$ cat src/rtl/pipe_pkg.sv
// pipe_pkg: shared occupancy encoding and default bubble payload for pipeline boundary registers
package pipe_pkg;
  typedef enum logic [1:0] {
    OCC_EMPTY = 2'd0,
    OCC_ONE   = 2'd1,
    OCC_FULL  = 2'd2
  } occ_e;
  localparam logic [31:0] NOP_INS_DEF = 32'h0000_0000;
endpackage

$ cat src/rtl/stage_stall_counter.sv
// stage_stall_counter: saturating event counter, cleared only by reset
module stage_stall_counter #(
  parameter int CNT_W = 16
) (
  input  logic             clk,
  input  logic             rst_n,
  input  logic             inc_i,
  output logic [CNT_W-1:0] cnt_o
);
  logic [CNT_W-1:0] cnt_q, cnt_d;
  assign cnt_d = (inc_i && !(&cnt_q)) ? cnt_q + 1'b1 : cnt_q;
  assign cnt_o = cnt_q;
  // count up on each flagged cycle, sticking at all-ones
  always_ff @(posedge clk or negedge rst_n)
    if (!rst_n) cnt_q <= '0;
    else        cnt_q <= cnt_d;
endmodule

$ cat src/rtl/ifid_skid_reg.sv
// ifid_skid_reg: IF/ID boundary register with two-entry skid buffer, hold/flush and stall counter
module ifid_skid_reg
  import pipe_pkg::*;
#(
  parameter int                DATA_W  = 32,
  parameter int                PC_W    = 30,
  parameter logic [DATA_W-1:0] NOP_INS = DATA_W'(NOP_INS_DEF),
  parameter int                CNT_W   = 16
) (
  input  logic              clk,
  input  logic              rst_n,
  input  logic              in_valid,
  output logic              in_ready,
  input  logic [PC_W-1:0]   in_pc,
  input  logic [DATA_W-1:0] in_ins,
  input  logic              hold,
  input  logic              flush,
  output logic              out_valid,
  input  logic              out_ready,
  output logic [PC_W-1:0]   out_pc,
  output logic [DATA_W-1:0] out_ins,
  output logic [CNT_W-1:0]  stall_cnt
);
  occ_e              state_q, state_d;
  logic              in_ready_q, in_ready_d;
  logic [PC_W-1:0]   head_pc_q, head_pc_d, skid_pc_q, skid_pc_d;
  logic [DATA_W-1:0] head_ins_q, head_ins_d, skid_ins_q, skid_ins_d;
  logic              enq, deq, load_head_in, load_head_skid, load_skid;

  assign out_valid = state_q != OCC_EMPTY;
  assign enq       = in_valid & in_ready_q & ~flush;
  assign deq       = out_valid & out_ready & ~hold & ~flush;
  // head takes the incoming beat when empty or when it is being replaced in the same cycle
  assign load_head_in   = enq & ((state_q == OCC_EMPTY) | deq);
  assign load_head_skid = deq & (state_q == OCC_FULL);
  assign load_skid      = enq & ~deq & (state_q == OCC_ONE);

  // occupancy and data steering; flush empties the buffer but leaves payload registers alone
  always_comb begin
    state_d    = flush ? OCC_EMPTY :
                 (state_q == OCC_EMPTY) ? (enq ? OCC_ONE : OCC_EMPTY) :
                 (state_q == OCC_ONE)   ? ((enq & ~deq) ? OCC_FULL : (deq & ~enq) ? OCC_EMPTY : OCC_ONE) :
                 (deq ? OCC_ONE : OCC_FULL);
    in_ready_d = state_d != OCC_FULL;
    head_pc_d  = load_head_in ? in_pc  : load_head_skid ? skid_pc_q  : head_pc_q;
    head_ins_d = load_head_in ? in_ins : load_head_skid ? skid_ins_q : head_ins_q;
    skid_pc_d  = load_skid ? in_pc  : skid_pc_q;
    skid_ins_d = load_skid ? in_ins : skid_ins_q;
  end

  // state, ready flag and entry registers
  always_ff @(posedge clk or negedge rst_n)
    if (!rst_n) begin
      state_q    <= OCC_EMPTY;
      in_ready_q <= 1'b1;
      head_pc_q  <= '0;
      head_ins_q <= NOP_INS;
      skid_pc_q  <= '0;
      skid_ins_q <= NOP_INS;
    end else begin
      state_q    <= state_d;
      in_ready_q <= in_ready_d;
      head_pc_q  <= head_pc_d;
      head_ins_q <= head_ins_d;
      skid_pc_q  <= skid_pc_d;
      skid_ins_q <= skid_ins_d;
    end

  assign in_ready = in_ready_q;
  assign out_pc   = head_pc_q;
  assign out_ins  = out_valid ? head_ins_q : NOP_INS;

  stage_stall_counter #(.CNT_W(CNT_W)) u_stall (
    .clk   (clk),
    .rst_n (rst_n),
    .inc_i (out_valid & (hold | ~out_ready) & ~flush),
    .cnt_o (stall_cnt)
  );
endmodule
$ cat config.mk
export PLATFORM = asap7
export DESIGN_NAME = ifid_skid_reg
export DESIGN_NICKNAME = d
export VERILOG_FILES = /design/src/rtl/pipe_pkg.sv /design/src/rtl/stage_stall_counter.sv /design/src/rtl/ifid_skid_reg.sv
export SDC_FILE = /design/constraint.sdc
export NUM_CORES = 1
export LEC_CHECK = 0
export ABC_AREA = 1
export BUFFER_PORTS_ARGS = -buffer_cell BUFx4_ASAP7_75t_R
export CAP_MARGIN = 20
export CORE_ASPECT_RATIO = 1.75
export CORE_MARGIN = 2
export CORE_UTILIZATION = 49
export CORNER = TC
export CTS_CLUSTER_DIAMETER = 8
export DETAILED_ROUTE_END_ITERATION = 8
export HOLD_SLACK_MARGIN = 3.0
export PLACE_DENSITY = 0.77
export SYNTH_ARGS = -nofsm -noshare
export SYNTH_HDL_FRONTEND = slang
export SYNTH_SLANG_ARGS = --single-unit
$ cat constraint.sdc
# times in ps, capacitances in fF
create_clock -name clk -period 360 [get_ports clk]
set_input_delay 18 -clock clk [delete_from_list [all_inputs] [get_ports clk]]
set_output_delay 18 -clock clk [all_outputs]
set_load 2 [all_outputs]
==> impl_metrics.json, run 1 <==
{
  "status": "complete, no violations",
  "grt_setup_unrepaired": "no",
  "syn_avg_cell_area_sq_um": 0.1482,
  "cts_root_buf": "BUFx4",
  "grt_overflow": 0,
  "synth_top_area_frac": 0.4631,
  "worstSetupStartpointType": "register",
  "routedWlPerCell_microns": 1.768,
  "worst_setup_path_end_kind": "register",
  "synth.distinct_cells": 23,
  "drive_above_1_share": 0.4768,
  "fillCellCount": 1157,
  "synth_flop_cell": "DFFASRHQNx1",
  "first_pass_iters": 4,
  "grt_max_degree": 76,
  "core_sq_um": 235.1,
  "initial_core_util": 0.4979,
  "area_delta_synth_final_pct": 40.60,
  "gp_congestion": 0.5556,
  "synthTopCellsByCount": "DFFASRHQNx1, OA21x2, NOR2x1",
  "drt_wl_total_microns": 2623,
  "clkTransAtPathRegs_ps": 15,
  "yosys-top-cells-area": "DFFASRHQNx1, OA21x2, NAND3x1",
  "ys_seq_elements": 143,
  "dp_hpwl_microns": 1703,
  "tns_ps": 0,
  "dieHeight_microns": 24.45,
  "worst_pin_slew_ps": 241.2,
  "powerDensity_nw_per_um2": 10230,
  "die-area_sq_um": 383.4,
  "syn_area_sq_um": 117.0,
  "cts.sinks": 143,
  "critical_path.slowest_cell": "DFFASRHQNx1",
  "cts_tree": "built",
  "top_usage_layer": "M3",
  "cpPeakStageDelay_ps": 72,
  "yosysMostFrequentCell": "DFFASRHQNx1",
  "cpMostUsedCell": "NAND2x2",
  "path_cells": "NAND2x2, NAND2x1, NAND2x2, BUFx10, NOR2x1, BUFx2, OAI21x1",
  "power.total_mw": 1.683,
  "cts_max_level": 4,
  "drc_errors": 0,
  "ant_nets": 0,
  "crit_arrival_ps": 418,
  "fin_skew_ps": 7.069,
  "use_m3": 0.1857,
  "synthXorXnorAreaFrac": 0.01507,
  "worstPathRequired_ps": 424,
  "grt_usage": 0.08534,
  "max_slew_margin": 0.2461,
  "crit_path_max_fanout": 75,
  "slew_viol_final": 0,
  "yosys.area_share.simple": 0.2637,
  "num_rows": 75,
  "setup_violations": 0,
  "final_util": 0.7000,
  "layout.nets": 1389,
  "vias_per_cell": 6.009,
  "globalRoutem2Util": 0.1722,
  "finalHoldViolCount": 0,
  "fp.dieW_microns": 15.68,
  "hp-class": "in -> async",
  "cap_violations": 0,
  "grt_pass1_wl_microns": 4269,
  "grt_pass1_vias": 8592,
  "synthArstFlopShare": 1.000,
  "period_needed_ps": 353.3,
  "place_inst": 1193,
  "grtUsagem4": 0.03149,
  "layoutNonFillerInstCount": 1484,
  "synth-seq-area-share": 0.4631,
  "synth_comb_area_leader": "simple AND/OR/NAND/NOR gates",
  "synth_fa_ha_area_frac": 0,
  "via_count": 8917,
  "criticalPathCategory": "reg -> reg",
  "vdd_drop_max_v": 0.003556,
  "cts_setup_buffers": 0,
  "synth_compound_area_frac": 0.1886,
  "netlist.top_cell.by_area": "DFFASRHQNx1",
  "p_leak_nw": 125.8,
  "insertion_delay_ps": 86,
  "cts_buffers": 17,
  "fmax_ghz": 2.831,
  "drt_iter0_drc": 193,
  "synth_warnings": 1,
  "finalCritPeriodShare": 0.9813,
  "ios": 148,
  "portBuffers": 147,
  "synthCells": 790,
  "n_antenna_cell": 0,
  "cts_buffer_depth": 2
}
## final cells by class
class | instances | area, sq um | share of cell area
clock buffers | 24 | 4.549 | 0.02764
clock inverters | 8 | 0.6124 | 0.003721
inverters | 88 | 3.907 | 0.02374
multi-input cells | 507 | 54.70 | 0.3324
flip-flops and latches | 143 | 54.21 | 0.3294
well taps | 150 | 4.374 | 0.02658
tie cells | 143 | 6.255 | 0.03801
repair buffers | 421 | 35.95 | 0.2185
## routing by layer
metal	vias up	routed length, microns
M7	-	0
M6	0	0
M5	0	102
M4	92	247
M3	479	1387
M2	4908	886
M1	3438	-
## repair_timing
item,in CTS,in global routing
hold endpoints to repair,172,9
gates resized for setup,0,0
hold buffers,248,11
## worst paths after layout
path | depth (start not counted) | end | slack (ps) | startpoint
min in group clk | 5 | skid_ins_q[3]$_DFFE_PN0P_ | 16 | in_ins[3]
hold / removal | 5 | skid_pc_q[20]$_DFFE_PN0P_ | 15 | rst_n
hold reg to reg | 1 | u_stall.cnt_o[2]$_DFFE_PN0P_ | 63 | u_stall.cnt_o[2]$_DFFE_PN0P_
setup reg to reg | 7 | head_ins_q[12]$_DFFE_PN0P_ | 7 | state_q[1]$_DFF_PN0_
max in group asynchronous | 5 | in_ready$_DFF_PN1_ | 217 | rst_n
setup / recovery | 7 | head_ins_q[12]$_DFFE_PN0P_ | 7 | state_q[1]$_DFF_PN0_
## critical path: cells and delay by family (launching register included)
family / cells / cell delay (ps)
buffers and inverters: 2 / 66
DFF: 1 / 72
AOI/OAI and AO/OA: 1 / 13
and+or+nand+nor: 4 / 121
## registers in the layout (all words and copies together) (netlist names)
| name | cells |
|---|---|
| head_ins_q | 32 |
| skid_ins_q | 32 |
| out_pc | 30 |
| skid_pc_q | 30 |
| u_stall.cnt_o | 16 |
| state_q | 2 |
| in_ready | 1 |
## through the flow
| stage | worst slack, ps | instance area (sq um) | hold slack [ps] |
|---|---|---|---|
| after global placement | 57.85 | 140.5 | 39.58 |
| after floorplan | 94.91 | 123.3 | -8.668 |
| final | 6.716 | 164.6 | 15.37 |
| after detailed placement | 52.56 | 140.5 | 39.14 |
| after CTS | 26.70 | 163.8 | -5.794 |
| after global routing | 11.41 | 164.6 | 10.16 |
## where the power goes
group          switching, mW  leakage [nW]  internal (mW)  total (mW)
Combinational          0.264          92.2          0.312       0.576
Sequential            0.0729          26.3          0.583       0.656
Clock                  0.186          7.33          0.265       0.451
## placed cells by master, fill, tap and decap left out, types with 6 or more instances in the layout
master       netlist  routed
NAND2x1           88      88
NAND3x1           63      63
BUFx10             0      22
INVx3              0       6
XOR2x2            11      11
OAI21x1           76      76
INVx1             84      84
TIEHIx1            1     143
BUFx3             22       6
NOR2x1            90      90
BUFx4              0     148
AND2x2            33      33
OA21x2           126     126
DFFASRHQNx1      143     143
BUFx2             27     260
## cells by family (layout without fill, tap and decap cells)
family / Yosys count / after routing
other: 1 / 143
AO/OA/AOI/OAI: 205 / 205
AND/OR/NAND/NOR: 291 / 291
XOR/XNOR: 11 / 11
buffers and inverters: 139 / 541
flip-flops: 143 / 143
Power figures use the tool's default switching activity.
==> run 2: changes to the inputs <==
--- a/config.mk
+++ b/config.mk
@@ -14,8 +14,12 @@
 export CORNER = TC
 export CTS_CLUSTER_DIAMETER = 8
 export DETAILED_ROUTE_END_ITERATION = 8
+export GPL_TIMING_DRIVEN = 1
 export HOLD_SLACK_MARGIN = 3.0
-export PLACE_DENSITY = 0.77
+export PLACE_DENSITY = 0.76
+export SLEW_MARGIN = 30
 export SYNTH_ARGS = -nofsm -noshare
 export SYNTH_HDL_FRONTEND = slang
+export SYNTH_HIERARCHICAL = 1
+export SYNTH_MINIMUM_KEEP_SIZE = 0
 export SYNTH_SLANG_ARGS = --single-unit
==> impl_metrics.json, run 2 <==
{
  "largestRegisters": "head_ins_q (32), skid_ins_q (32)",
  "criticalPathCategory": "reg -> reg",
  "area_delta_synth_final_pct": 29.58,
  "cts_max_level": 4,
  "netlist.top_cell.by_area": "DFFASRHQNx1",
  "grt_overflow": 0,
  "clkTransAtPathRegs_ps": 13,
  "r2r_cells": 6,
  "grt_pass1_wl_microns": 4875,
  "r2r-end": "head_ins_q[11]$_DFFE_PN0P_",
  "synth_compound_area_frac": 0.2134,
  "tns_ps": -3.380,
  "final_cell_mix": "OAI21x1, INVx1, BUFx4",
  "layout.nets": 1408,
  "core_sq_um": 270.6,
  "synthCells": 942,
  "via_count": 9553,
  "fin_skew_ps": 6.067,
  "num_rows": 80,
  "cp_top_family": "simple AND/OR/NAND/NOR gates",
  "synthXorXnorAreaFrac": 0.01429,
  "min_from": "in_pc[4]",
  "grt_setup_unrepaired": "no",
  "worstSetupStartpointType": "register",
  "max_slew_margin": 0.2957,
  "finalHoldViolCount": 0,
  "p_leak_nw": 124.7,
  "worst_setup_path_end_kind": "register",
  "fp.dieW_microns": 16.58,
  "hp-class": "in -> reg",
  "violations": "setup timing",
  "ios": 148,
  "grt_usage": 0.08580,
  "gp_congestion": 0.5391,
  "synth_flop_cell": "DFFASRHQNx1",
  "cts_buffer_depth": 2,
  "cts_setup_buffers": 0,
  "portBuffers": 147,
  "wirelength_m2_microns": 1032,
  "worst_pin_slew_ps": 225.4,
  "synth.distinct_cells": 25,
  "cts.sinks": 143,
  "drive_above_1_share": 0.3030,
  "synth_top_area_frac": 0.3994,
  "crit_path_max_fanout": 96,
  "fillCellCount": 1401,
  "cts_buffers": 17,
  "vias_per_cell": 6.314,
  "period_needed_ps": 363.4,
  "synth_comb_area_leader": "simple AND/OR/NAND/NOR gates",
  "status": "finished, violations left",
  "power.total_mw": 2.435,
  "finalCritPeriodShare": 1.009,
  "ys_seq_elements": 143,
  "path_cells": "NOR3x2, BUFx24, BUFx24, NAND3x1, NAND2x1, OAI21x1",
  "dieHeight_microns": 26.02,
  "min_to": "skid_pc_q[4]$_DFFE_PN0P_",
  "synthArstFlopShare": 1.000,
  "dr_wl_m3_microns": 1585,
  "worstPathRequired_ps": 412,
  "critical_path.slowest_cell": "DFFASRHQNx1",
  "insertion_delay_ps": 78,
  "yosysMostFrequentCell": "OAI21x1",
  "hold_depth": 5,
  "drt_wl_total_microns": 2989,
  "dp_hpwl_microns": 1966,
  "die-area_sq_um": 431.3,
  "final.setup.worst_slack_ps": -3.380,
  "fmax_ghz": 2.752,
  "cts_root_buf": "BUFx8",
  "yosys.area_share.simple": 0.2703,
  "cap_violations": 0,
  "syn_avg_cell_area_sq_um": 0.1441,
  "grt_pass1_vias": 9198,
  "vdd_drop_max_v": 0.004498,
  "dr_wl_m4_microns": 267,
  "top_layer": "M5",
  "drc_errors": 0,
  "regToRegSetupSlack_ps": -3,
  "first_pass_iters": 6,
  "final_common_cell": "OAI21x1",
  "n_antenna_cell": 0,
  "cpMostUsedCell": "BUFx24",
  "slew_viol_final": 0,
  "synth_fa_ha_area_frac": 0,
  "syn_area_sq_um": 135.7,
  "initial_core_util": 0.5015,
  "cts_tree": "built",
  "path_buf_inv": 2,
  "setup_violations": 1,
  "synth_warnings": 33,
  "regToRegStartpoint": "in_ready$_DFF_PN1_",
  "synth-seq-area-share": 0.3994,
  "crit_arrival_ps": 415,
  "routedWlPerCell_microns": 1.976,
  "grt_max_degree": 127,
  "synthTopCellsByCount": "OAI21x1, INVx1, DFFASRHQNx1",
  "ant_nets": 0,
  "powerDensity_nw_per_um2": 13850,
  "yosys-top-cells-area": "DFFASRHQNx1, OAI21x1, NAND3x1",
  "cpPeakStageDelay_ps": 72,
  "drt_iter0_drc": 156
}
==> run 2: worst max path at each step <==
stage | startpoint | end | slack [ps] | cells past startpoint
final | in_ready$_DFF_PN1_ | head_ins_q[11]$_DFFE_PN0P_ | -3 | 6
after global routing | in_ready$_DFF_PN1_ | head_ins_q[11]$_DFFE_PN0P_ | 1 | 6
after CTS | state_q[1]$_DFF_PN0_ | out_ins[15] | 40 | 4
after detailed placement | state_q[1]$_DFF_PN0_ | out_pc[18]$_DFFE_PN0P_ | 63 | 6
after global placement | state_q[1]$_DFF_PN0_ | out_pc[8]$_DFFE_PN0P_ | 66 | 6
after floorplan | state_q[1]$_DFF_PN0_ | head_ins_q[0]$_DFFE_PN0P_ | 93 | 7
==> run 2: layer usage <==
metal,vias up,track usage
M1,3662,-
M2,5302,0.1759
M3,499,0.1865
M4,90,0.02722
M5,0,0.02645
M6,0,0
M7,-,0
==> run 2: worst min-delay path, cell delays in order <==
cell     delay, ps
BUFx2           15
BUFx4           24
BUFx2           18
INVx1           13
OAI21x1         10
==> run 2: power breakdown <==
part | switching, mW | internal, mW
registers | 0.132 | 0.708
logic | 0.510 | 0.453
clock network | 0.212 | 0.421
==> run 2: final cells by class <==
class	instances	area, sq um	share of cell area
sequential	143	54.21	0.3083
clock inverter	5	0.4082	0.002322
multi-input combinational	573	67.58	0.3843
tap	160	4.666	0.02653
clock buffer	27	7.159	0.04071
tie	143	6.255	0.03557
timing repair buffer	308	28.62	0.1628
inverter	154	6.955	0.03955
==> run 2: timing repair <==
item | 4_1_cts | 5_1_grt
endpoints found under the hold margin | 163 | 2
resized for setup | 0 | 0
setup endpoints to repair | 0 | 0
hold buffers | 139 | 1
==> run 2: cell families (layout without fill, tap and decap cells) <==
group                  after synthesis  in the layout
buffers and inverters              224            494
other                                2            143
AO/OA/AOI/OAI                      264            264
XOR/XNOR                            12             12
AND/OR/NAND/NOR                    297            297
flip-flops                         143            143
==> run 2: through the flow <==
stage	cell area, sq um	cells	hold slack [ps]	setup WS, ps	utilization
detailed placement	157.2	1339	42.35	62.63	0.5809
global route	175.8	1513	3.138	1.135	0.6498
global placement	157.2	1339	42.71	65.61	0.5809
CTS	174.9	1510	3.003	40.19	0.6463
floorplan	141.9	1083	-8.668	93.00	-
finish	175.8	1513	3.627	-3.380	0.6498
==> run 3: changes to the inputs <==
--- a/config.mk
+++ b/config.mk
@@ -10,13 +10,13 @@
 export CAP_MARGIN = 20
 export CORE_ASPECT_RATIO = 1.75
 export CORE_MARGIN = 2
-export CORE_UTILIZATION = 49
+export CORE_UTILIZATION = 50
 export CORNER = TC
 export CTS_CLUSTER_DIAMETER = 8
 export DETAILED_ROUTE_END_ITERATION = 8
 export GPL_TIMING_DRIVEN = 1
 export HOLD_SLACK_MARGIN = 3.0
-export PLACE_DENSITY = 0.76
+export PLACE_DENSITY = 0.77
 export SLEW_MARGIN = 30
 export SYNTH_ARGS = -nofsm -noshare
 export SYNTH_HDL_FRONTEND = slang
==> impl_metrics.json, run 3 (synthesis results as in run 2) <==
{
  "dieHeight_microns": 25.79,
  "cap_violations": 0,
  "worstSetupStartpointType": "register",
  "fp.dieW_microns": 16.45,
  "hp-class": "in -> reg",
  "r2r_cells": 6,
  "worstPathRequired_ps": 414,
  "routedWlPerCell_microns": 2.001,
  "grt_usage": 0.08961,
  "cpPeakStageDelay_ps": 78,
  "first_pass_iters": 4,
  "cts_buffers": 17,
  "die-area_sq_um": 424.4,
  "initial_core_util": 0.5081,
  "num_rows": 80,
  "max_slew_margin": 0.4181,
  "grt_pass1_vias": 9510,
  "dpl_worst_slack_ps": 40.56,
  "worst_pin_slew_ps": 186.2,
  "ant_nets": 0,
  "tns_ps": 0,
  "cts_root_buf": "BUFx8",
  "regToRegSetupSlack_ps": 25,
  "status": "complete, no violations",
  "p_leak_nw": 123.6,
  "critical_path.slowest_cell": "DFFASRHQNx1",
  "cts.sinks": 143,
  "path_cells": "NAND2x2, NAND2x1, BUFx6f, NAND3x1, NAND2x1, OAI21x1",
  "insertion_delay_ps": 81,
  "cpMostUsedCell": "NAND2x1",
  "largestRegisters": "head_ins_q (32), skid_ins_q (32)",
  "hold_depth": 5,
  "final_cell_mix": "OAI21x1, BUFx2, INVx1",
  "ios": 148,
  "final.setup.worst_slack_ps": 24.97,
  "vdd_drop_max_v": 0.005457,
  "cts_buffer_depth": 2,
  "drt_iter0_drc": 150,
  "drc_errors": 0,
  "gp_congestion": 0.5462,
  "min_to": "skid_pc_q[6]$_DFFE_PN0P_",
  "slew_viol_final": 0,
  "criticalPathCategory": "reg -> reg",
  "min_from": "in_pc[6]",
  "worst_setup_path_end_kind": "register",
  "grt_pass1_wl_microns": 4935,
  "dp_hpwl_microns": 1948,
  "area_delta_synth_final_pct": 29.54,
  "fmax_ghz": 2.985,
  "crit_path_max_fanout": 62,
  "cts_tree": "built",
  "fin_skew_ps": 8.075,
  "portBuffers": 147,
  "cts_max_level": 4,
  "final_common_cell": "OAI21x1",
  "drive_above_1_share": 0.3081,
  "vias_per_cell": 6.337,
  "n_antenna_cell": 0,
  "crit_arrival_ps": 389,
  "layout.nets": 1419,
  "core_sq_um": 267.1,
  "setup_violations": 0,
  "clkTransAtPathRegs_ps": 12,
  "fillCellCount": 1292,
  "fin_area_sq_um": 175.8,
  "finalHoldViolCount": 0,
  "grt_max_degree": 67,
  "powerDensity_nw_per_um2": 13730,
  "period_needed_ps": 335.0,
  "r2r-end": "out_pc[9]$_DFFE_PN0P_",
  "place_area_sq_um": 157.3,
  "drt_wl_total_microns": 3047,
  "regToRegStartpoint": "state_q[1]$_DFF_PN0_",
  "finalCritPeriodShare": 0.9306,
  "via_count": 9652,
  "grt_overflow": 0,
  "grt_setup_unrepaired": "no"
}
==> run 3: changes by cell type in the layout (fill, tap and decap cells not counted) <==
cell,before,now
INVx3,3,1
BUFx24,3,0
INVx5,1,0
BUFx2,141,155
BUFx3,9,7
BUFx8,3,6
BUFx6f,9,10
==> run 3: worst max path at each step <==
stage	startpoint	end	slack, ps	depth (start not counted)
after floorplan	state_q[1]$_DFF_PN0_	head_ins_q[0]$_DFFE_PN0P_	93	7
after detailed placement	state_q[1]$_DFF_PN0_	out_pc[23]$_DFFE_PN0P_	41	6
after CTS	state_q[1]$_DFF_PN0_	out_ins[28]	33	4
final	state_q[1]$_DFF_PN0_	out_pc[9]$_DFFE_PN0P_	25	6
after global routing	state_q[1]$_DFF_PN0_	out_pc[23]$_DFFE_PN0P_	20	6
after global placement	state_q[1]$_DFF_PN0_	out_pc[23]$_DFFE_PN0P_	46	6
==> run 3: what timing repair did <==
| action | 4_1_cts | 5_1_grt |
|---|---|---|
| hold buffers | 150 | 2 |
| endpoints found under the setup margin | 0 | 0 |
| setup buffers | 0 | 0 |
| hold endpoints to repair | 190 | 2 |
==> run 3: where the power goes <==
| group | total, mW | leakage (nW) | switching (mW) | internal (mW) |
|---|---|---|---|---|
| Sequential | 0.840 | 25.4 | 0.132 | 0.708 |
| Clock | 0.613 | 11.1 | 0.204 | 0.409 |
| Combinational | 0.960 | 87.1 | 0.510 | 0.450 |
| Total | 2.41 | 124 | 0.846 | 1.57 |
==> run 3: per-stage QoR <==
step | cells | power, mW | hold slack [ps] | util
2_1_floorplan | 1083 | 1.587 | -8.668 | -
3_3_place_gp | 1340 | 1.770 | 53.04 | 0.5891
3_5_place_dp | 1340 | 1.782 | 53.33 | 0.5891
4_1_cts | 1521 | 2.427 | 3.014 | 0.6576
5_1_grt | 1523 | 2.502 | 3.004 | 0.6582
6_report | 1523 | 2.413 | 4.659 | 0.6582
==> run 3: layout make-up <==
class	count	area (sq um)	share of cell area
tap	160	4.666	0.02654
clock inverter	2	0.1604	0.0009123
inverter	154	6.955	0.03956
sequential	143	54.21	0.3083
clock buffer	29	7.115	0.04047
tie	143	6.255	0.03558
timing repair buffer	319	28.87	0.1642
multi-input combinational	573	67.58	0.3844
==> run 3: metal layers <==
layer  vias to the layer above  GRT usage  wire (microns)
M1                        3683          -               -
M2                        5378     0.1850            1064
M3                         497     0.1906            1592
M4                          94    0.03350             279
M5                           0    0.02695             110
M6                           0          0               0
M7                           -          0               0
==> run 3: worst max-delay path, delay by kind of cell, from the launching register on <==
family	cells	cell delay [ps]
buffers and inverters	1	63
and+or+nand+nor	4	125
AOI/OAI and AO/OA	1	14
DFF	1	78
